The PDK used here is IHP SG13G2 with a modified .lib file: the timing, capacitance and power values were changed, while the .lef, .gds and wire RC files are unchanged. All results below are for the modified .lib, and differ from what the original PDK gives.

File: config.mk
export PLATFORM = ihp-sg13g2
export DESIGN_NAME = alu_result_stage
export DESIGN_NICKNAME = d
export VERILOG_FILES = /design/src/rtl/cpu_pkg.sv /design/src/rtl/alu_flag_calc.sv /design/src/rtl/alu_result_stage.sv
export SDC_FILE = /design/constraint.sdc
export NUM_CORES = 1
export LEC_CHECK = 0
export BUFFER_PORTS_ARGS = -buffer_cell sg13g2_buf_2
export CAP_MARGIN = 30
export CORE_MARGIN = 25
export CORE_UTILIZATION = 47
export CTS_CLUSTER_SIZE = 8
export DETAILED_ROUTE_END_ITERATION = 10
export LIB_FILES = /design/modified/sg13g2_stdcell_typ_1p20V_25C.lib
export PLACE_DENSITY = 0.79
export SLEW_MARGIN = 15
export SYNTH_ARGS = -nofsm -noshare
export SYNTH_HDL_FRONTEND = slang
export SYNTH_SLANG_ARGS = --single-unit
File: constraint.sdc
create_clock -name clk -period 1.2 [get_ports clk]
set_clock_uncertainty 0.2 [all_clocks]
set_input_delay 0.06 -clock clk [delete_from_list [all_inputs] [get_ports clk]]
set_output_delay 0.06 -clock clk [all_outputs]
set_load 0.05 [all_outputs]
File: src/rtl/cpu_pkg.sv
// Shared types and constants for the 8-bit CPU datapath.
package cpu_pkg;

    localparam int DATA_W = 8;

    typedef enum logic [1:0] {
        JMP_ALWAYS = 2'b00,
        JMP_C      = 2'b01,
        JMP_Z      = 2'b10,
        JMP_N      = 2'b11
    } jmp_cond_t;

    typedef struct packed {
        logic c;
        logic z;
        logic n;
        logic v;
    } flags_t;

    typedef enum logic {
        ST_IDLE = 1'b0,
        ST_HOLD = 1'b1
    } state_t;

endpackage

File: src/rtl/alu_flag_calc.sv
// Combinational reference adder/subtractor: recomputes the ALU sum and the
// carry/zero/negative/overflow flags from the same operands the ALU sees.
module alu_flag_calc
    import cpu_pkg::*;
#(
    parameter int WIDTH = DATA_W
) (
    input  logic [WIDTH-1:0] a,
    input  logic [WIDTH-1:0] b,
    input  logic             sub,
    output logic [WIDTH-1:0] ref_result,
    output flags_t           flags
);

    logic [WIDTH-1:0] b_eff;
    logic [WIDTH:0]   ref_sum;

    // Subtraction is a + ~b + 1, so carry-out of 1 means no borrow.
    always_comb begin
        b_eff      = b ^ {WIDTH{sub}};
        ref_sum    = {1'b0, a} + {1'b0, b_eff} + {{WIDTH{1'b0}}, sub};
        ref_result = ref_sum[WIDTH-1:0];
        flags.c    = ref_sum[WIDTH];
        flags.z    = (ref_sum[WIDTH-1:0] == '0);
        flags.n    = ref_sum[WIDTH-1];
        flags.v    = (a[WIDTH-1] == b_eff[WIDTH-1]) && (ref_sum[WIDTH-1] != a[WIDTH-1]);
    end

endmodule

File: src/rtl/alu_result_stage.sv
// ALU result stage: bus capture with valid/ready handshake, flag register,
// conditional-jump evaluation and a sticky cross-check against a reference sum.
module alu_result_stage
    import cpu_pkg::*;
#(
    parameter int WIDTH = DATA_W
) (
    input  logic             clk,
    input  logic             rst_n,
    input  logic [WIDTH-1:0] a,
    input  logic [WIDTH-1:0] b,
    input  logic             sub,
    input  logic [WIDTH-1:0] alu_out,
    input  logic             eo,
    output logic [WIDTH-1:0] bus_data,
    output logic             bus_valid,
    input  logic             bus_ready,
    input  logic             fi,
    output logic             flag_c,
    output logic             flag_z,
    output logic             flag_n,
    output logic             flag_v,
    input  logic             jmp_req,
    input  logic [1:0]       jmp_cond,
    output logic             jump_taken,
    output logic             mismatch
);

    state_t           state, state_next;
    logic             capture;
    logic             cond_met;
    logic [WIDTH-1:0] ref_result;
    flags_t           flags_calc;
    flags_t           flags_q;

    alu_flag_calc #(.WIDTH(WIDTH)) u_flag_calc (
        .a          (a),
        .b          (b),
        .sub        (sub),
        .ref_result (ref_result),
        .flags      (flags_calc)
    );

    always_ff @(posedge clk or negedge rst_n) begin
        if (!rst_n) state <= ST_IDLE;
        else        state <= state_next;
    end

    // While a result is held and not yet accepted, eo is ignored so bus_data stays stable.
    always_comb begin
        state_next = state;
        capture    = 1'b0;
        case (state)
            ST_IDLE: begin
                if (eo) begin
                    capture    = 1'b1;
                    state_next = ST_HOLD;
                end
            end
            ST_HOLD: begin
                if (bus_ready) begin
                    if (eo) capture = 1'b1;
                    else    state_next = ST_IDLE;
                end
            end
            default: state_next = ST_IDLE;
        endcase
    end

    always_comb begin
        cond_met = 1'b0;
        case (jmp_cond_t'(jmp_cond))
            JMP_ALWAYS: cond_met = 1'b1;
            JMP_C:      cond_met = flags_q.c;
            JMP_Z:      cond_met = flags_q.z;
            JMP_N:      cond_met = flags_q.n;
            default:    cond_met = 1'b0;
        endcase
    end

    // Jump uses flags_q before this cycle's fi update takes effect.
    always_ff @(posedge clk or negedge rst_n) begin
        if (!rst_n) begin
            bus_data   <= '0;
            flags_q    <= '0;
            jump_taken <= 1'b0;
            mismatch   <= 1'b0;
        end else begin
            if (capture) begin
                bus_data <= alu_out;
                if (alu_out != ref_result) mismatch <= 1'b1;
            end
            if (fi) flags_q <= flags_calc;
            jump_taken <= jmp_req && cond_met;
        end
    end

    assign bus_valid = (state == ST_HOLD);
    assign flag_c    = flags_q.c;
    assign flag_z    = flags_q.z;
    assign flag_n    = flags_q.n;
    assign flag_v    = flags_q.v;

endmodule
File: ihp-sg13g2_excerpts/config.mk
# Some lines of ihp-sg13g2/config.mk
# The design's config.mk overrides what is set with ?=.
export DONT_USE_CELLS += \
sg13g2_lgcp_1 \
sg13g2_sighold \
sg13g2_slgcp_1 \
sg13g2_dfrbp_2
export CORE_MARGIN ?= 17.5
export PLACE_DENSITY ?= 0.65
export MIN_ROUTING_LAYER    ?= Metal2
export MAX_ROUTING_LAYER    ?= Metal5
File: ihp-sg13g2_excerpts/tech.lef
# Some lines of ihp-sg13g2/lef/sg13g2_tech.lef
LAYER Metal1
  TYPE ROUTING ;
  DIRECTION HORIZONTAL ;
  PITCH 0.42 ;
  WIDTH 0.16 ;
END Metal1
LAYER Metal2
  TYPE ROUTING ;
  DIRECTION VERTICAL ;
  PITCH 0.48 ;
  WIDTH 0.20 ;
END Metal2
LAYER Metal3
  TYPE ROUTING ;
  DIRECTION HORIZONTAL ;
  PITCH 0.42 ;
  WIDTH 0.20 ;
END Metal3
LAYER Metal4
  TYPE ROUTING ;
  DIRECTION VERTICAL ;
  PITCH 0.48 ;
  WIDTH 0.20 ;
END Metal4
LAYER Metal5
  TYPE ROUTING ;
  DIRECTION HORIZONTAL ;
  PITCH 0.42 ;
  WIDTH 0.20 ;
END Metal5
# Some lines of ihp-sg13g2/lef/sg13g2_stdcell.lef
SITE CoreSite
  CLASS CORE ;
  SIZE 0.48 BY 3.78 ;
END CoreSite
File: ihp-sg13g2_excerpts/setRC.tcl
# Some lines of ihp-sg13g2/setRC.tcl
# kohm/um and pF/um, for estimates until the routed wires are extracted.
set_layer_rc -layer Metal2 -resistance 2.53519E-03 -capacitance 1.69121E-04
set_layer_rc -layer Metal3 -resistance 1.54329E-03 -capacitance 1.82832E-04
set_layer_rc -layer Metal4 -resistance 6.31424E-04 -capacitance 1.66454E-04
set_layer_rc -layer Metal5 -resistance 6.84051E-04 -capacitance 8.57431E-05
set_wire_rc -signal -resistance 2.07259E-03 -capacitance 1.73072E-04
set_wire_rc -clock -resistance 2.48603E-03 -capacitance 1.44812E-04
File: ihp-sg13g2_excerpts/modified/cells.lib
/* modified .lib: these are not the original PDK's values */
/* Excerpt of the modified library that the flow read. It holds, for a selection of cell families,
   the type with the most total area after synthesis (run 1). It also covers part of the worst setup
   path after layout (run 1). Delay tables are given for some arcs of that path, cut to the rows and
   columns near its slews and loads. Of an arc's conditions, only those that set its delay on the
   path are kept. The other tables are samples, cut to their first index points. Everything else is
   left out. */
/* /design/modified/sg13g2_stdcell_typ_1p20V_25C.lib (modified) */
library (sg13g2_stdcell_typ_1p20V_25C) {
  delay_model : table_lookup;
  capacitive_load_unit (1,pf);
  leakage_power_unit : "1pW";
  time_unit : "1ns";
  voltage_unit : "1V";
  nom_voltage : 1.2;
  power_lut_template (POWER_7x7ds1) {
    variable_1 : input_transition_time;
    variable_2 : total_output_net_capacitance;
  }
  lu_table_template (TIMING_DELAY_7x7ds1) {
    variable_1 : input_net_transition;
    variable_2 : total_output_net_capacitance;
  }
  power_lut_template (passive_POWER_7x1ds1) {
    variable_1 : input_transition_time;
  }
  cell (sg13g2_a21o_1) {
    area : 12.7008;
    pin (X) {
      direction : "output";
      function : "((A1*A2)+B1)";
      max_capacitance : 0.3;
      timing () {
        related_pin : "A2";
        timing_sense : positive_unate;
        timing_type : combinational;
        when : "!B1";
        cell_fall (TIMING_DELAY_7x7ds1) {
          index_1 ("0.0186, 0.0966, 0.174");
          index_2 ("0.001, 0.0234");
          values ( \
            "0.0784313, 0.128726", \
            "0.102807, 0.153615", \
            "0.119771, 0.171652" \
          );
        }
      }
    }
    pin (A1) {
      direction : "input";
      capacitance : 0.00309804;
    }
    pin (A2) {
      direction : "input";
      capacitance : 0.00320037;
    }
    pin (B1) {
      direction : "input";
      capacitance : 0.00300006;
    }
  }
  cell (sg13g2_a21oi_1) {
    area : 9.072;
    cell_leakage_power : 130.504;
    pin (Y) {
      direction : "output";
      function : "!((A1*A2)+B1)";
      max_capacitance : 0.3;
    }
    pin (A1) {
      direction : "input";
      capacitance : 0.00343587;
    }
    pin (A2) {
      direction : "input";
      capacitance : 0.00347642;
    }
    pin (B1) {
      direction : "input";
      capacitance : 0.00328125;
    }
  }
  cell (sg13g2_and2_2) {
    area : 10.8864;
    pin (X) {
      direction : "output";
      function : "(A*B)";
      max_capacitance : 0.6;
      timing () {
        related_pin : "B";
        timing_sense : positive_unate;
        timing_type : combinational;
        cell_fall (TIMING_DELAY_7x7ds1) {
          index_1 ("0.0186, 0.0966");
          index_2 ("0.001, 0.0468");
          values ( \
            "0.0670473, 0.125254", \
            "0.102731, 0.161719" \
          );
        }
      }
    }
    pin (A) {
      direction : "input";
      capacitance : 0.003351;
    }
    pin (B) {
      direction : "input";
      capacitance : 0.00337025;
    }
  }
  cell (sg13g2_and3_1) {
    area : 12.7008;
    cell_leakage_power : 171.595;
    pin (X) {
      direction : "output";
      function : "(A*B*C)";
      max_capacitance : 0.3;
    }
    pin (A) {
      direction : "input";
      capacitance : 0.00334715;
    }
    pin (B) {
      direction : "input";
      capacitance : 0.00331902;
    }
    pin (C) {
      direction : "input";
      capacitance : 0.00332967;
    }
  }
  cell (sg13g2_buf_16) {
    area : 45.36;
    pin (X) {
      direction : "output";
      function : "A";
      max_capacitance : 4.8;
      timing () {
        related_pin : "A";
        timing_sense : positive_unate;
        timing_type : combinational;
        cell_fall (TIMING_DELAY_7x7ds1) {
          index_1 ("0.0186, 0.0966");
          index_2 ("0.001, 0.3744, 0.624");
          values ( \
            "0.0397674, 0.0816228, 0.104147", \
            "0.0630989, 0.105769, 0.128238" \
          );
        }
      }
    }
    pin (A) {
      direction : "input";
      capacitance : 0.0233584;
    }
  }
  cell (sg13g2_buf_4) {
    area : 14.5152;
    cell_leakage_power : 418.319;
    pin (X) {
      direction : "output";
      function : "A";
      max_capacitance : 1.2;
    }
    pin (A) {
      direction : "input";
      capacitance : 0.00507195;
    }
  }
  cell (sg13g2_dfrbpq_1) {
    area : 48.9888;
    cell_leakage_power : 607.514;
    pin (Q) {
      direction : "output";
      function : "IQ";
      max_capacitance : 0.3;
      timing () {
        related_pin : "CLK";
        timing_sense : non_unate;
        timing_type : rising_edge;
        cell_rise (TIMING_DELAY_7x7ds1) {
          index_1 ("0.0186, 0.0966, 0.174");
          index_2 ("0.001, 0.0234");
          values ( \
            "0.140681, 0.1994", \
            "0.174495, 0.233732", \
            "0.197597, 0.256725" \
          );
        }
      }
    }
    pin (CLK) {
      direction : "input";
      capacitance : 0.00254811;
      internal_power () {
        rise_power (passive_POWER_7x1ds1) {
          index_1 ("0.0186, 0.0966, 0.174");
          values ( \
            "0.0134771, 0.0130058, 0.013038" \
          );
        }
      }
    }
    pin (D) {
      direction : "input";
      capacitance : 0.00130605;
    }
    pin (RESET_B) {
      direction : "input";
      capacitance : 0.00467973;
    }
    ff (IQ,IQN) {
      clear : "RESET_B'";
      clocked_on : "CLK";
      next_state : "D";
    }
  }
  cell (sg13g2_inv_1) {
    area : 5.4432;
    cell_leakage_power : 123.486;
    pin (Y) {
      direction : "output";
      function : "!(A)";
      max_capacitance : 0.3;
      timing () {
        related_pin : "A";
        timing_sense : negative_unate;
        timing_type : combinational;
        cell_rise (TIMING_DELAY_7x7ds1) {
          index_1 ("0.0186, 0.0966, 0.174");
          index_2 ("0.001, 0.0234, 0.039");
          values ( \
            "0.0195365, 0.0806521, 0.12173", \
            "0.0378417, 0.12101, 0.163725", \
            "0.0469863, 0.152978, 0.200675" \
          );
        }
      }
    }
    pin (A) {
      direction : "input";
      capacitance : 0.00335492;
    }
  }
  cell (sg13g2_mux2_1) {
    area : 18.144;
    cell_leakage_power : 359.655;
    pin (X) {
      direction : "output";
      function : "(!S*A0)+(S*A1)";
      max_capacitance : 0.3;
      timing () {
        related_pin : "A0";
        timing_sense : positive_unate;
        timing_type : combinational;
        cell_rise (TIMING_DELAY_7x7ds1) {
          index_1 ("0.0186, 0.0966, 0.174");
          index_2 ("0.001, 0.0234");
          values ( \
            "0.0645429, 0.122237", \
            "0.0935559, 0.151521", \
            "0.113299, 0.171994" \
          );
        }
      }
    }
    pin (A0) {
      direction : "input";
      capacitance : 0.00333666;
    }
    pin (A1) {
      direction : "input";
      capacitance : 0.00346153;
    }
    pin (S) {
      direction : "input";
      capacitance : 0.00606037;
    }
  }
  cell (sg13g2_nand2_1) {
    area : 7.2576;
    cell_leakage_power : 97.4947;
    pin (Y) {
      direction : "output";
      function : "!(A*B)";
      max_capacitance : 0.3;
      timing () {
        related_pin : "A";
        timing_sense : negative_unate;
        timing_type : combinational;
        cell_rise (TIMING_DELAY_7x7ds1) {
          index_1 ("0.0186, 0.0966");
          index_2 ("0.001, 0.0234, 0.039");
          values ( \
            "0.0136308, 0.0521162, 0.0780576", \
            "0.0262234, 0.0777078, 0.104575" \
          );
        }
      }
    }
    pin (A) {
      direction : "input";
      capacitance : 0.00386715;
    }
    pin (B) {
      direction : "input";
      capacitance : 0.00399068;
    }
  }
  cell (sg13g2_nor2_1) {
    area : 7.2576;
    cell_leakage_power : 109.459;
    pin (Y) {
      direction : "output";
      function : "!(A+B)";
      max_capacitance : 0.3;
    }
    pin (A) {
      direction : "input";
      capacitance : 0.00343597;
    }
    pin (B) {
      direction : "input";
      capacitance : 0.00329854;
    }
  }
  cell (sg13g2_nor3_2) {
    area : 16.3296;
    pin (Y) {
      direction : "output";
      function : "!(A+B+C)";
      max_capacitance : 0.6;
      timing () {
        related_pin : "C";
        timing_sense : negative_unate;
        timing_type : combinational;
        cell_fall (TIMING_DELAY_7x7ds1) {
          index_1 ("0.0186, 0.0966");
          index_2 ("0.001, 0.0468");
          values ( \
            "0.0159985, 0.0547783", \
            "0.0316751, 0.0886665" \
          );
        }
      }
    }
    pin (A) {
      direction : "input";
      capacitance : 0.00650845;
    }
    pin (B) {
      direction : "input";
      capacitance : 0.00649953;
    }
    pin (C) {
      direction : "input";
      capacitance : 0.00629619;
    }
  }
  cell (sg13g2_o21ai_1) {
    area : 9.072;
    cell_leakage_power : 297.604;
    pin (Y) {
      direction : "output";
      function : "!((A1+A2)*B1)";
      max_capacitance : 0.3;
      timing () {
        related_pin : "B1";
        timing_sense : negative_unate;
        timing_type : combinational;
        when : "(!A1 * A2)";
        cell_rise (TIMING_DELAY_7x7ds1) {
          index_1 ("0.0186, 0.0966, 0.174");
          index_2 ("0.001, 0.0234");
          values ( \
            "0.0165131, 0.0654337", \
            "0.031495, 0.0927713", \
            "0.0393827, 0.115573" \
          );
        }
      }
      internal_power () {
        related_pin : "B1";
        rise_power (POWER_7x7ds1) {
          index_1 ("0.0186, 0.0966");
          index_2 ("0.001, 0.0234");
          values ( \
            "0.00222672, 0.00290197", \
            "0.00202507, 0.00259164" \
          );
        }
      }
    }
    pin (A1) {
      direction : "input";
      capacitance : 0.00438302;
    }
    pin (A2) {
      direction : "input";
      capacitance : 0.00434278;
    }
    pin (B1) {
      direction : "input";
      capacitance : 0.00417252;
    }
  }
  cell (sg13g2_or2_1) {
    area : 9.072;
    cell_leakage_power : 217.152;
    pin (X) {
      direction : "output";
      function : "(A+B)";
      max_capacitance : 0.3;
    }
    pin (A) {
      direction : "input";
      capacitance : 0.0029625;
    }
    pin (B) {
      direction : "input";
      capacitance : 0.00275654;
    }
  }
  cell (sg13g2_or4_2) {
    area : 16.3296;
    pin (X) {
      direction : "output";
      function : "(A+B+C+D)";
      max_capacitance : 0.6;
      timing () {
        related_pin : "A";
        timing_sense : positive_unate;
        timing_type : combinational;
        cell_fall (TIMING_DELAY_7x7ds1) {
          index_1 ("0.0186, 0.0966, 0.174");
          index_2 ("0.001, 0.0468");
          values ( \
            "0.183046, 0.266257", \
            "0.203727, 0.286787", \
            "0.219148, 0.302472" \
          );
        }
      }
    }
    pin (A) {
      direction : "input";
      capacitance : 0.0030815;
    }
    pin (B) {
      direction : "input";
      capacitance : 0.00299416;
    }
    pin (C) {
      direction : "input";
      capacitance : 0.0029562;
    }
    pin (D) {
      direction : "input";
      capacitance : 0.00285367;
    }
  }
  cell (sg13g2_xnor2_1) {
    area : 14.5152;
    cell_leakage_power : 268.778;
    pin (Y) {
      direction : "output";
      function : "!(A^B)";
      max_capacitance : 0.3;
      timing () {
        related_pin : "B";
        timing_sense : non_unate;
        timing_type : combinational;
        cell_rise (TIMING_DELAY_7x7ds1) {
          index_1 ("0.0186, 0.0966");
          index_2 ("0.001, 0.0234, 0.039");
          values ( \
            "0.0287554, 0.109928, 0.164842", \
            "0.0460179, 0.131896, 0.186987" \
          );
        }
      }
      internal_power () {
        related_pin : "B";
        rise_power (POWER_7x7ds1) {
          index_1 ("0.0186, 0.0966");
          index_2 ("0.001, 0.0234");
          values ( \
            "0.0132047, 0.0131499", \
            "0.012645, 0.0129067" \
          );
        }
      }
    }
    pin (A) {
      direction : "input";
      capacitance : 0.0062964;
    }
    pin (B) {
      direction : "input";
      capacitance : 0.00569891;
    }
  }
}
# results with the modified .lib
* Yosys cells after proc, flatten, opt, wreduce, memory -nomap -nowiden
Index checks and enable logic that the tools add are counted.
Cells by class: eq/ne operators 6, bitwise operators 2, reduce and logical (&&, ||, !) cells 5, $add $sub $neg 2, mux-type cells 6
Operators by type and width (number):
- 8-bit by 8-bit adder with 9-bit output | 1
- 9-bit by 1-bit adder with 9-bit output | 1
- 8-bit logical NOT | 1
- 8-bit inequality test | 1
- 8-bit XOR | 1
- 2-bit == test, second input constant | 2
- 1-bit case mux with 2 select lines | 2
- 1-bit case mux with 4 select lines | 1
- 1-bit 2-to-1 mux | 3
- 2-bit by 1-bit == test with 1-bit output, second input constant | 1
- 1-bit logical AND | 2
- 2-bit logical NOT | 1
- 2-bit AND reduction | 1
- 1-bit == test | 1
- 1-bit inequality test | 1
- 1-bit inverter | 1
Storage, ports and cells: register bits after elaboration 15, output and inout port bits 15, logic and storage cells 29, bits of input ports 33

* Logic depth before layout (Yosys ltp)
Gate-level depths: netlist (run 1).
depth after elaboration 5, gate-level depth with buffers 11, mapped depth without buffers 10

* Cells and area by module
From an unflattened synthesis (run 1), not the netlist that was laid out.
Unflattened totals: cells, all modules 184, area, all modules 2730.6 um^2
By module, submodules not included:
- alu_flag_calc | times used 1, area each 1520.4 um^2, cells each 137
- alu_result_stage | times used 1, area each 1210.2 um^2, cells each 47

* Least setup slack after synthesis (run 1)
No wires, ideal clock.
kind input -> register, start point in sub, end point reg mismatch, setup time 112 ps, arrival time 984 ps, path slack -96 ps, stages 11, cell sequence buf_4 -> nor2b_1 -> and2_1 -> or4_2 -> a22oi_1 -> nor2b_1 -> a221oi_1 -> nand3_1 -> and3_1 -> nor4_2 -> a22oi_1
On the way: cells in the longest elaborated chain, start to end 5
Ends and longest elaborated chain:
- from (decl) | line alu_result_stage.sv:12 | input logic sub,
- 8-bit XOR | line alu_flag_calc.sv:20 | b_eff = b ^ {WIDTH{sub}};
- 8-bit by 8-bit adder with 9-bit output | line alu_flag_calc.sv:21 | ref_sum = {1'b0, a} + {1'b0, b_eff} + {{WIDTH{1'b0}}, sub};
- 9-bit by 1-bit adder with 9-bit output * | line alu_flag_calc.sv:21
- 8-bit inequality test * | line alu_result_stage.sv:91 | if (alu_out != ref_result) mismatch <= 1'b1;
- 2-bit AND reduction (no source line) *
- to (signal assigned) | line alu_result_stage.sv:87 | mismatch <= 1'b0;
- to (signal assigned) | line alu_result_stage.sv:91
- to (decl) | line alu_result_stage.sv:26 | output logic mismatch
Every way passes the cells marked *; elsewhere a longest branch is shown, timed or not. A chain may end at the register's enable or synchronous reset.

* Worst setup path in the final report (run 1)
start point in b[0], end point reg flags_q, in the netlist flag_n
On the way: cells in the longest elaborated chain, start to end 3
Ends and longest elaborated chain:
- from (decl) | line alu_result_stage.sv:11 | input logic [WIDTH-1:0] b,
- 8-bit XOR | line alu_flag_calc.sv:20
- 8-bit by 8-bit adder with 9-bit output | line alu_flag_calc.sv:21
- 9-bit by 1-bit adder with 9-bit output | line alu_flag_calc.sv:21
- to (signal assigned) | line alu_result_stage.sv:93 | if (fi) flags_q <= flags_calc;
- to (decl) | line alu_result_stage.sv:34 | flags_t flags_q;
Every way passes these cells.

* Cells and area after synthesis (run 1), for the excerpt's cell types
Cells by type:
- dfrbpq_1 | number 15, area 734.8 um^2
- xnor2_1 | number 17, area 246.8 um^2
- o21ai_1 | number 15, area 136.1 um^2
- mux2_1 | number 7, area 127.0 um^2
- nor2_1 | number 12, area 87.1 um^2
- a21oi_1 | number 9, area 81.6 um^2
- nand2_1 | number 11, area 79.8 um^2
- a21o_1 | number 5, area 63.5 um^2
- and3_1 | number 4, area 50.8 um^2
- inv_1 | number 7, area 38.1 um^2
- buf_4 | number 2, area 29.0 um^2
- or2_1 | number 2, area 18.1 um^2
- or4_2 | number 1, area 16.3 um^2
- types not in the excerpt (14) | number 52, area 594.9 um^2
- total | number 159, area 2304.0 um^2

* Slew, load and delay along the final worst setup path (run 1)
With extracted wires. A load is pins plus wire; the timer also models wire resistance, so a delay can differ from the table's value at that load.
Launch: kind input -> register, arrival at the input port 0.0600 ns
Arc by arc:
- buf_16 | pins A to X, edges fall to fall, wire delay to the input 0.0004 ns, input slew 0.0008 ns, fanout 3, load capacitance 0.0111 pF, arc delay 0.0356 ns, output arrival 0.0960 ns
- a21o_1 | pins A2 to X, edges fall to fall, wire delay to the input 0.0000 ns, input slew 0.0110 ns, fanout 2, load capacitance 0.0132 pF, arc delay 0.1034 ns, output arrival 0.1994 ns
- and2_2 | pins B to X, edges fall to fall, wire delay to the input 0.0002 ns, input slew 0.0439 ns, fanout 2, load capacitance 0.0106 pF, arc delay 0.0908 ns, output arrival 0.2904 ns
- or4_2 | pins A to X, edges fall to fall, wire delay to the input 0.0002 ns, input slew 0.0286 ns, fanout 4, load capacitance 0.0194 pF, arc delay 0.2189 ns, output arrival 0.5095 ns
- buf_1 | pins A to X, edges fall to fall, wire delay to the input 0.0002 ns, input slew 0.0611 ns, fanout 3, load capacitance 0.0139 pF, arc delay 0.0647 ns, output arrival 0.5744 ns
- a22oi_1 | pins A1 to Y, edges fall to rise, wire delay to the input 0.0001 ns, input slew 0.0328 ns, fanout 1, load capacitance 0.0096 pF, arc delay 0.0856 ns, output arrival 0.6600 ns
- nor3_2 | pins C to Y, edges rise to fall, wire delay to the input 0.0001 ns, input slew 0.0921 ns, fanout 3, load capacitance 0.0162 pF, arc delay 0.0492 ns, output arrival 0.7094 ns
- o21ai_1 | pins B1 to Y, edges fall to rise, wire delay to the input 0.0003 ns, input slew 0.0373 ns, fanout 1, load capacitance 0.0041 pF, arc delay 0.0272 ns, output arrival 0.7369 ns
- and3_2 | pins A to X, edges rise to rise, wire delay to the input 0.0000 ns, input slew 0.0494 ns, fanout 2, load capacitance 0.0209 pF, arc delay 0.1478 ns, output arrival 0.8847 ns
- xnor2_1 | pins B to Y, edges rise to rise, wire delay to the input 0.0002 ns, input slew 0.0598 ns, fanout 3, load capacitance 0.0203 pF, arc delay 0.1099 ns, output arrival 0.9948 ns
- buf_1 | pins A to X, edges rise to rise, wire delay to the input 0.0004 ns, input slew 0.1176 ns, fanout 1, load capacitance 0.0088 pF, arc delay 0.0704 ns, output arrival 1.0656 ns
- buf_1 | pins A to X, edges rise to rise, wire delay to the input 0.0001 ns, input slew 0.0297 ns, fanout 1, load capacitance 0.0044 pF, arc delay 0.0405 ns, output arrival 1.1061 ns
- a21oi_1 | pins A2 to Y, edges rise to fall, wire delay to the input 0.0000 ns, input slew 0.0174 ns, fanout 1, load capacitance 0.0017 pF, arc delay 0.0362 ns, output arrival 1.1424 ns
End of the path: arrival time 1.1424 ns, data required time 1.0095 ns, path slack -0.1328 ns

# results with the modified .lib
==> results of run 1 <==
metrics by stage:
stage / cells / util, % / total power, uW / setup TNS (ns) / setup slack [ns]
floorplan: 159 / - / 1370 / -0.0952 / -0.0743
global placement: 244 / 63.9 / 1620 / -0.601 / -0.164
detailed placement: 244 / 63.9 / 1640 / -0.680 / -0.181
CTS: 271 / 72.5 / 1950 / -0.0457 / -0.0431
global route: 277 / 74.5 / 2090 / -0.607 / -0.164
finish: 277 / 74.5 / 2000 / -0.447 / -0.133
cells in the final DEF (no fill, tap or decap), types with 3 or more instances in the layout:
cell type | netlist | layout
nor2_1 | 12 | 12
xnor2_1 | 17 | 17
mux2_1 | 7 | 7
dfrbpq_1 | 15 | 15
o21ai_1 | 15 | 15
buf_1 | 0 | 45
a22oi_1 | 7 | 7
nand2_1 | 11 | 10
inv_1 | 7 | 7
and3_1 | 4 | 3
a21o_1 | 5 | 3
dlygate4sd3_1 | 0 | 17
buf_2 | 0 | 55
nand3b_1 | 3 | 3
a21oi_1 | 9 | 7
nand2b_1 | 7 | 7
nand3_1 | 6 | 6
nor2b_1 | 5 | 4
xor2_1 | 11 | 11
sequential cells by signal, indices dropped and copies added (netlist names):
name / flops
jump_taken: 1
flag_v: 1
flag_z: 1
flag_n: 1
bus_valid: 1
bus_data: 8
mismatch: 1
flag_c: 1
cell usage after synthesis, types with 4 or more instances:
master	n	share of area [%]
a21o_1	5	2.8
xnor2_1	17	11
xor2_1	11	6.9
a22oi_1	7	3.3
nand2b_1	7	2.8
nor2_1	12	3.8
nand3_1	6	2.4
inv_1	7	1.7
o21ai_1	15	5.9
nand2_1	11	3.5
a21oi_1	9	3.5
dfrbpq_1	15	32
and3_1	4	2.2
mux2_1	7	5.5
nor2b_1	5	2.0
final cells by class:
| type | instances | area share [%] |
|---|---|---|
| Clock buffer | 6 | 1.50 |
| Multi-Input combinational cell | 135 | 43.8 |
| Inverter | 7 | 1.09 |
| Sequential cell | 15 | 21.0 |
| Timing Repair Buffer | 114 | 32.6 |
worst max-delay path: stages:
cell and delay, ns:
buf_16 0.04, a21o_1 0.10, and2_2 0.09, or4_2 0.22
buf_1 0.06, a22oi_1 0.09, nor3_2 0.05, o21ai_1 0.03
and3_2 0.15, xnor2_1 0.11, buf_1 0.07, buf_1 0.04
a21oi_1 0.04
per-layer routing:
metal | wire length, um | global-route usage (%) | part of all wire (%) | vias up
Metal5 | 0 | 0 | 0 | -
Metal4 | 133 | 0 | 2.2 | 0
Metal1 | - | - | - | 812
Metal2 | 3300 | 15.3 | 55 | 674
Metal3 | 2620 | 9.08 | 43 | 38
power by group:
part,switching [uW],internal [uW]
Clock,108,133
Sequential,25.1,904
Combinational,380,448
Total,513,1480
cells by family after synthesis:
logic type	synth area share, %
and+or+nand+nor	25.0
AOI/OAI and AO/OA	16.1
xor gates and xnor gates	17.6
DFF	31.9
buffers and inverters	2.91
muxes	6.38
what timing repair did:
action | CTS | global route
endpoints found under the setup margin | 4 | 5
hold endpoints to repair | 22 | 0
pin swaps | 8 | 8
setup buffers | 6 | 6
hold buffers | 17 | 0
resized for setup | 7 | 7
worst max-delay path by stage:
stage	start	endpoint	slack [ns]	depth (start not counted)
after floorplan	b[0]	mismatch$_DFFE_PN0P_	-0.07	10
after global placement	b[0]	mismatch$_DFFE_PN0P_	-0.16	11
after detailed placement	b[0]	mismatch$_DFFE_PN0P_	-0.18	11
after CTS	b[0]	mismatch$_DFFE_PN0P_	-0.04	11
after global routing	a[0]	mismatch$_DFFE_PN0P_	-0.16	11
final	b[0]	flag_n$_DFFE_PN0P_	-0.13	13
==> metrics.cfg, run 1 <==
[finish]
final_net_count=311
areaGrowthSynthToFinish_pct=52.0
final_area_um2=3500
final_layout_size_suffix_gt1_share_pct=25.3
fill_cells=222
regArea_um2=735
antennaDiodeCount=0
multi_input_area_um2=1530

[power]
p_leak_uw=0.128
vdd_ir_drop_max_mv=5.18
power_density_nw_per_um2=571

[place]
hpwl_um=4530
place_area_um2=3000
io_buffers=47
place_congestion=0.577

[floorplanning]
io_pins=48
tapCellCount=0
die_y_um=120
core_um2=4700
die_w_um=120
die_area_um2=14400
initial_utilization_pct=49.0
rows=18

[sta]
setup_viol=5
whs_ns=0.0400
setup_ws_ns=-0.133
min_period_over_period_pct=111
tightestPinTransition_ns=0.162
relSlewSlack_pct=93.5
finalHoldViolCount=0
finalWorstPathRequiredPeriod_ns=1.33
grt_setup_unrepaired=true
fmax_mhz=750
slew_violations=0
drv_fanout=0

[yosys]
ys_types=27
syn_nets=192
synth.avg_cell_area_um2=14.5
synth_area_um2=2300
synth_flop_cell=dfrbpq_1
ys_seq_elements=15
syn_inst=159
yosysWarnings=1
ys_seq_area_share_pct=31.9

[clock_network]
root_buffer=buf_2
cts_tree=done
clockBufferDepth=2
clkTransAtPathRegs_ns=0.03
cts_sinks=15
htreeDepth=2
cts_buffers=5
worstSkewPairLatency_ns=0.11

[drt]
first_iter_violations=77
dr.pass1.iters=4
wl_um=6060
drt-wirelength-per-cell_um=21.9
route.detailed.drc=0
antenna_left=0
dr_total_vias=1524
viasPerCell=5.50

[worst_setup_path]
crit_type=primary input to flip-flop
r2r-end=jump_taken$_DFF_PN0_
ff2ff_setup_slack_ns=0.23
reg2reg_depth=6
cp-end-kind=flip-flop
path_max_fanout=4
cp_data_arrival_time_ns=1.14
critPathLaunchType=primary input
regToRegStartpoint=flag_c$_DFFE_PN0P_
required_ns=1.01

[grt]
grt_max_degree=9
grt_pass1_vias=1558
gr-total-overflow=0
groute.usage.overall_pct=5.90
grt_antenna_before_repair=0
grt_pass1_wl_um=9480

[hold_path]
hp-start=b[3]
hold_path_depth=7
worstHoldEndpoint=flag_z$_DFFE_PN0P_
hold_class=primary input to flip-flop

[status]
status=complete, but fails checks
violations=negative setup slack

[flow_run]
drv_cap=0

Note: power is estimated with default switching activity, not from simulation.
==> run 2: changes to the inputs <==
Settings changed: CTS_BUF_LIST from default to sg13g2_buf_16.
# results with the modified .lib
==> metrics.cfg, run 2 (synthesis results as in run 1) <==
[worst_setup_path]
path_buf_inv=7
cp-end-kind=flip-flop
required_ns=0.97
crit_slowest_cell=nor4_2
crit_type=primary input to flip-flop
cp_data_arrival_time_ns=1.17
critPathLaunchType=primary input
path_max_fanout=3
path_cells=buf_16 > a21o_1 > and2_1 > buf_1 > buf_1 > buf_1 > buf_1 > buf_1 > buf_1 > nor3_1 > xnor2_1 > xnor2_1 > nor4_2 > nand3_1 > nor4_2 > a22oi_1
critical-path-max-stage-delay_ns=0.13
crit_family=simple AND/OR/NAND/NOR gates
crit_top_cell=buf_1

[sta]
fin_setup_tns_ns=-0.639
fmax_mhz=715
drv_fanout=0
relSlewSlack_pct=93.3
finalHoldViolCount=0
slew_violations=0
setup_viol=5
finalWorstPathRequiredPeriod_ns=1.40
grt_setup_unrepaired=true
setup_ws_ns=-0.199
tightestPinTransition_ns=0.169
min_period_over_period_pct=117

[clock_network]
cts_tree=done
clkTransAtPathRegs_ns=0.01
cts_sinks=15
cts_buffers=5
worstSkewPairLatency_ns=0.08
root_buffer=buf_16
clockBufferDepth=2
htreeDepth=2

[drt]
drt-wirelength-per-cell_um=26.8
antenna_left=0
viasPerCell=6.09
route.detailed.drc=0
first_iter_violations=163
wl_um=7330
dr.pass1.iters=4
dr_total_vias=1662

[status]
status=complete, but fails checks
violations=negative setup slack

[grt]
grt_antenna_before_repair=0
grt_pass1_vias=1648
grt_max_degree=9
gr-total-overflow=0
groute.usage.overall_pct=7.00
grt_pass1_wl_um=11000

[finish]
regArea_um2=735
final_net_count=307
antennaDiodeCount=0
regMostFlops=bus_data
multi_input_area_um2=1550
areaGrowthSynthToFinish_pct=58.6
final_layout_size_suffix_gt1_share_pct=26.4
layout_common_cells=buf_2, buf_1, xnor2_1, dlygate4sd3_1
largest_reg_flops=8
fill_cells=184
final_common_cell=buf_2

[power]
p_leak_uw=0.129
vdd_ir_drop_max_mv=5.65
total_power_uw=2870
power_density_nw_per_um2=785

[floorplanning]
io_pins=48
die_w_um=120
die_area_um2=14400
core_um2=4700
initial_utilization_pct=49.0
die_y_um=120
rows=18
tapCellCount=0

[hold_path]
hold_class=flip-flop to flip-flop

[place]
io_buffers=47
hpwl_um=4530
place_congestion=0.577

[flow_run]
drv_cap=0

==> run 2: area by class of cell <==
type	instances	share of cell area (%)
Clock buffer	5	6.21
Inverter	7	1.04
Timing Repair Buffer	110	30.1
Multi-Input combinational cell	135	42.4
Sequential cell	15	20.1
Clock inverter	1	0.149
==> run 2: where the power goes <==
group          switching (uW)  internal, uW  total (uW)
Combinational             409           430         838
Clock                     214           882        1100
Sequential               29.1           907         936
==> run 2: final timing paths <==
| path | endpoint | cells past startpoint | start | slack, ns |
|---|---|---|---|---|
| worst max-delay path | mismatch$_DFFE_PN0P_ | 16 | b[0] | -0.20 |
| worst min-delay path | bus_data[1]$_DFFE_PN0P_ | 1 | bus_data[1]$_DFFE_PN0P_ | 0.08 |
| worst max register to register | jump_taken$_DFF_PN0_ | 6 | flag_c$_DFFE_PN0P_ | 0.18 |
| worst min register to register | bus_data[1]$_DFFE_PN0P_ | 1 | bus_data[1]$_DFFE_PN0P_ | 0.08 |
| max in group asynchronous | bus_data[7]$_DFFE_PN0P_ | 3 | rst_n | 0.44 |
| min in group asynchronous | bus_data[6]$_DFFE_PN0P_ | 2 | rst_n | 0.19 |
==> run 2: through the flow <==
| step | setup slack [ns] | hold slack (ns) | instances | cell area (um^2) | util [%] |
|---|---|---|---|---|---|
| global route | -0.289 | 0.0914 | 273 | 3650 | 77.7 |
| finish | -0.199 | 0.0782 | 273 | 3650 | 77.7 |
| global placement | -0.164 | -0.0275 | 244 | 3000 | 63.9 |
| detailed placement | -0.181 | -0.0248 | 244 | 3000 | 63.9 |
| floorplan | -0.0743 | -0.0856 | 159 | 2310 | - |
| CTS | -0.0758 | 0.0544 | 271 | 3590 | 76.3 |
==> run 2: what timing repair did <==
item | CTS | global route
hold buffers | 17 | 0
pin swaps | 8 | 8
cloned | 0 | 0
setup buffers | 6 | 3
hold endpoints to repair | 22 | 0
resized for setup | 8 | 7
setup endpoints to repair | 5 | 5
==> run 2: metal layers <==
metal	routed length, um	global-route usage [%]
Metal2	3860	18.8
Metal3	2970	9.64
Metal5	0	0
Metal4	499	0.730
==> run 3: changes to the inputs <==
Settings changed: CORE_UTILIZATION 47 to 55, PLACE_DENSITY 0.79 to 0.87.
Clock period 1.2 ns to 1.7 ns, I/O delays scaled along.
# results with the modified .lib
==> metrics.cfg, run 3 (synthesis results as in run 1) <==
[drt]
dr.pass1.iters=4
viasPerCell=6.40
drt-wirelength-per-cell_um=29.8
wl_um=6810
dr_total_vias=1466
first_iter_violations=112
route.detailed.drc=0
antenna_left=0

[finish]
final_layout_size_suffix_gt1_share_pct=24.0
areaGrowthSynthToFinish_pct=38.8
regMostFlops=bus_data
largest_reg_flops=8
antennaDiodeCount=0
post-route-util_pct=82.8
layout_common_cells=buf_2, xnor2_1, o21ai_1, dfrbpq_1, dlygate4sd3_1
final_common_cell=buf_2
final_net_count=263

[sta]
setup_ws_ns=0.204
setup_viol=0
slew_violations=0
fin_setup_tns_ns=0
fmax_mhz=668
relSlewSlack_pct=91.6
finalHoldViolCount=0
drv_fanout=0
min_period_over_period_pct=88.0
finalWorstPathRequiredPeriod_ns=1.50
grt_setup_unrepaired=false
tightestPinTransition_ns=0.210

[clock_network]
cts_tree=done
clkTransAtPathRegs_ns=0.01
post-cts-setup-buffers=0
htreeDepth=2
postCtsHoldBufs=14
post_cts_resized=0
worstSkewPairLatency_ns=0.08
cts_sinks=15
cts_buffers=5
root_buffer=buf_16
clockBufferDepth=2

[status]
status=completed

[worst_setup_path]
crit_top_cell=a22oi_1
cp.depth=11
path_buf_inv=1
path_max_fanout=8
crit_slowest_cell=or4_2
crit_family=simple AND/OR/NAND/NOR gates
critical-path-max-stage-delay_ns=0.23
crit_type=primary input to flip-flop
path_cells=buf_2 > a21o_1 > and2_1 > or4_2 > a22oi_1 > nor2b_1 > a221oi_1 > nand3_1 > and3_1 > nor4_2 > a22oi_1
critPathLaunchType=primary input
cp-end-kind=flip-flop
reg2reg_depth=6
cp_data_arrival_time_ns=1.26
required_ns=1.47

[floorplanning]
rows=16
core_um2=3860
die_area_um2=13200
die_w_um=115
tapCellCount=0
io_pins=48
initial_utilization_pct=59.7
die_y_um=115

[place]
io_buffers=47
hpwl_um=4450
place_congestion=0.522
place_ws_ns=0.206

[grt]
grt_pass1_wl_um=10300
groute.usage.overall_pct=7.39
grt_pass1_vias=1407
grt_antenna_before_repair=0
gr-total-overflow=0
grt_max_degree=9

[hold_path]
hold_path_depth=4
hold_class=primary input to flip-flop

[power]
vdd_ir_drop_max_mv=31.8
power_density_nw_per_um2=607
p_leak_uw=0.0932
total_power_uw=1940

[flow_run]
drv_cap=0

## run 3: routing by layer
layer   global-route usage, %  wire (um)  vias to the layer above
Metal1                      -          -                      706
Metal2                   20.5       3750                      679
Metal3                   9.40       2520                       81
Metal4                   1.22        539                        0
Metal5                      0          0                        -
## run 3: through the flow
step                      cell area (um^2)  std cells  hold slack (ns)
after floorplan                       2300        159          -0.0606
after global placement                2740        209         -0.00299
after detailed placement              2740        209          0.00407
after CTS                             3200        229          0.00795
after global routing                  3200        229           0.0367
final                                 3200        229           0.0350
## run 3: power breakdown
part | total (uW) | switching (uW) | internal (uW)
sequential | 662 | 21.8 | 640
combinational | 497 | 260 | 238
clock | 783 | 160 | 623
total | 1940 | 441 | 1500
## run 3: worst min-delay path: cells and delay by family
kind,cells,cell delay (ns)
AOI/OAI and AO/OA,2,0.14
buffers and inverters,1,0.04
and+or+nand+nor,1,0.02
## run 3: layout make-up
class,count,area [um^2]
sequential,15,735
multi-input combinational,135,1500
clock buffer,5,227
inverter,7,38.1
timing repair buffer,66,691
fill,140,662
clock inverter,1,5.44
## run 3: worst paths after layout
kind / startpoint / endpoint / slack (ns)
max in group asynchronous: rst_n / flag_c$_DFFE_PN0P_ / 0.83
setup reg to reg: flag_c$_DFFE_PN0P_ / jump_taken$_DFF_PN0_ / 0.67
setup / recovery: b[0] / mismatch$_DFFE_PN0P_ / 0.20
min in group asynchronous: rst_n / bus_data[1]$_DFFE_PN0P_ / 0.18
hold / removal: a[7] / flag_v$_DFFE_PN0P_ / 0.04
hold reg to reg: bus_data[6]$_DFFE_PN0P_ / bus_data[6]$_DFFE_PN0P_ / 0.06
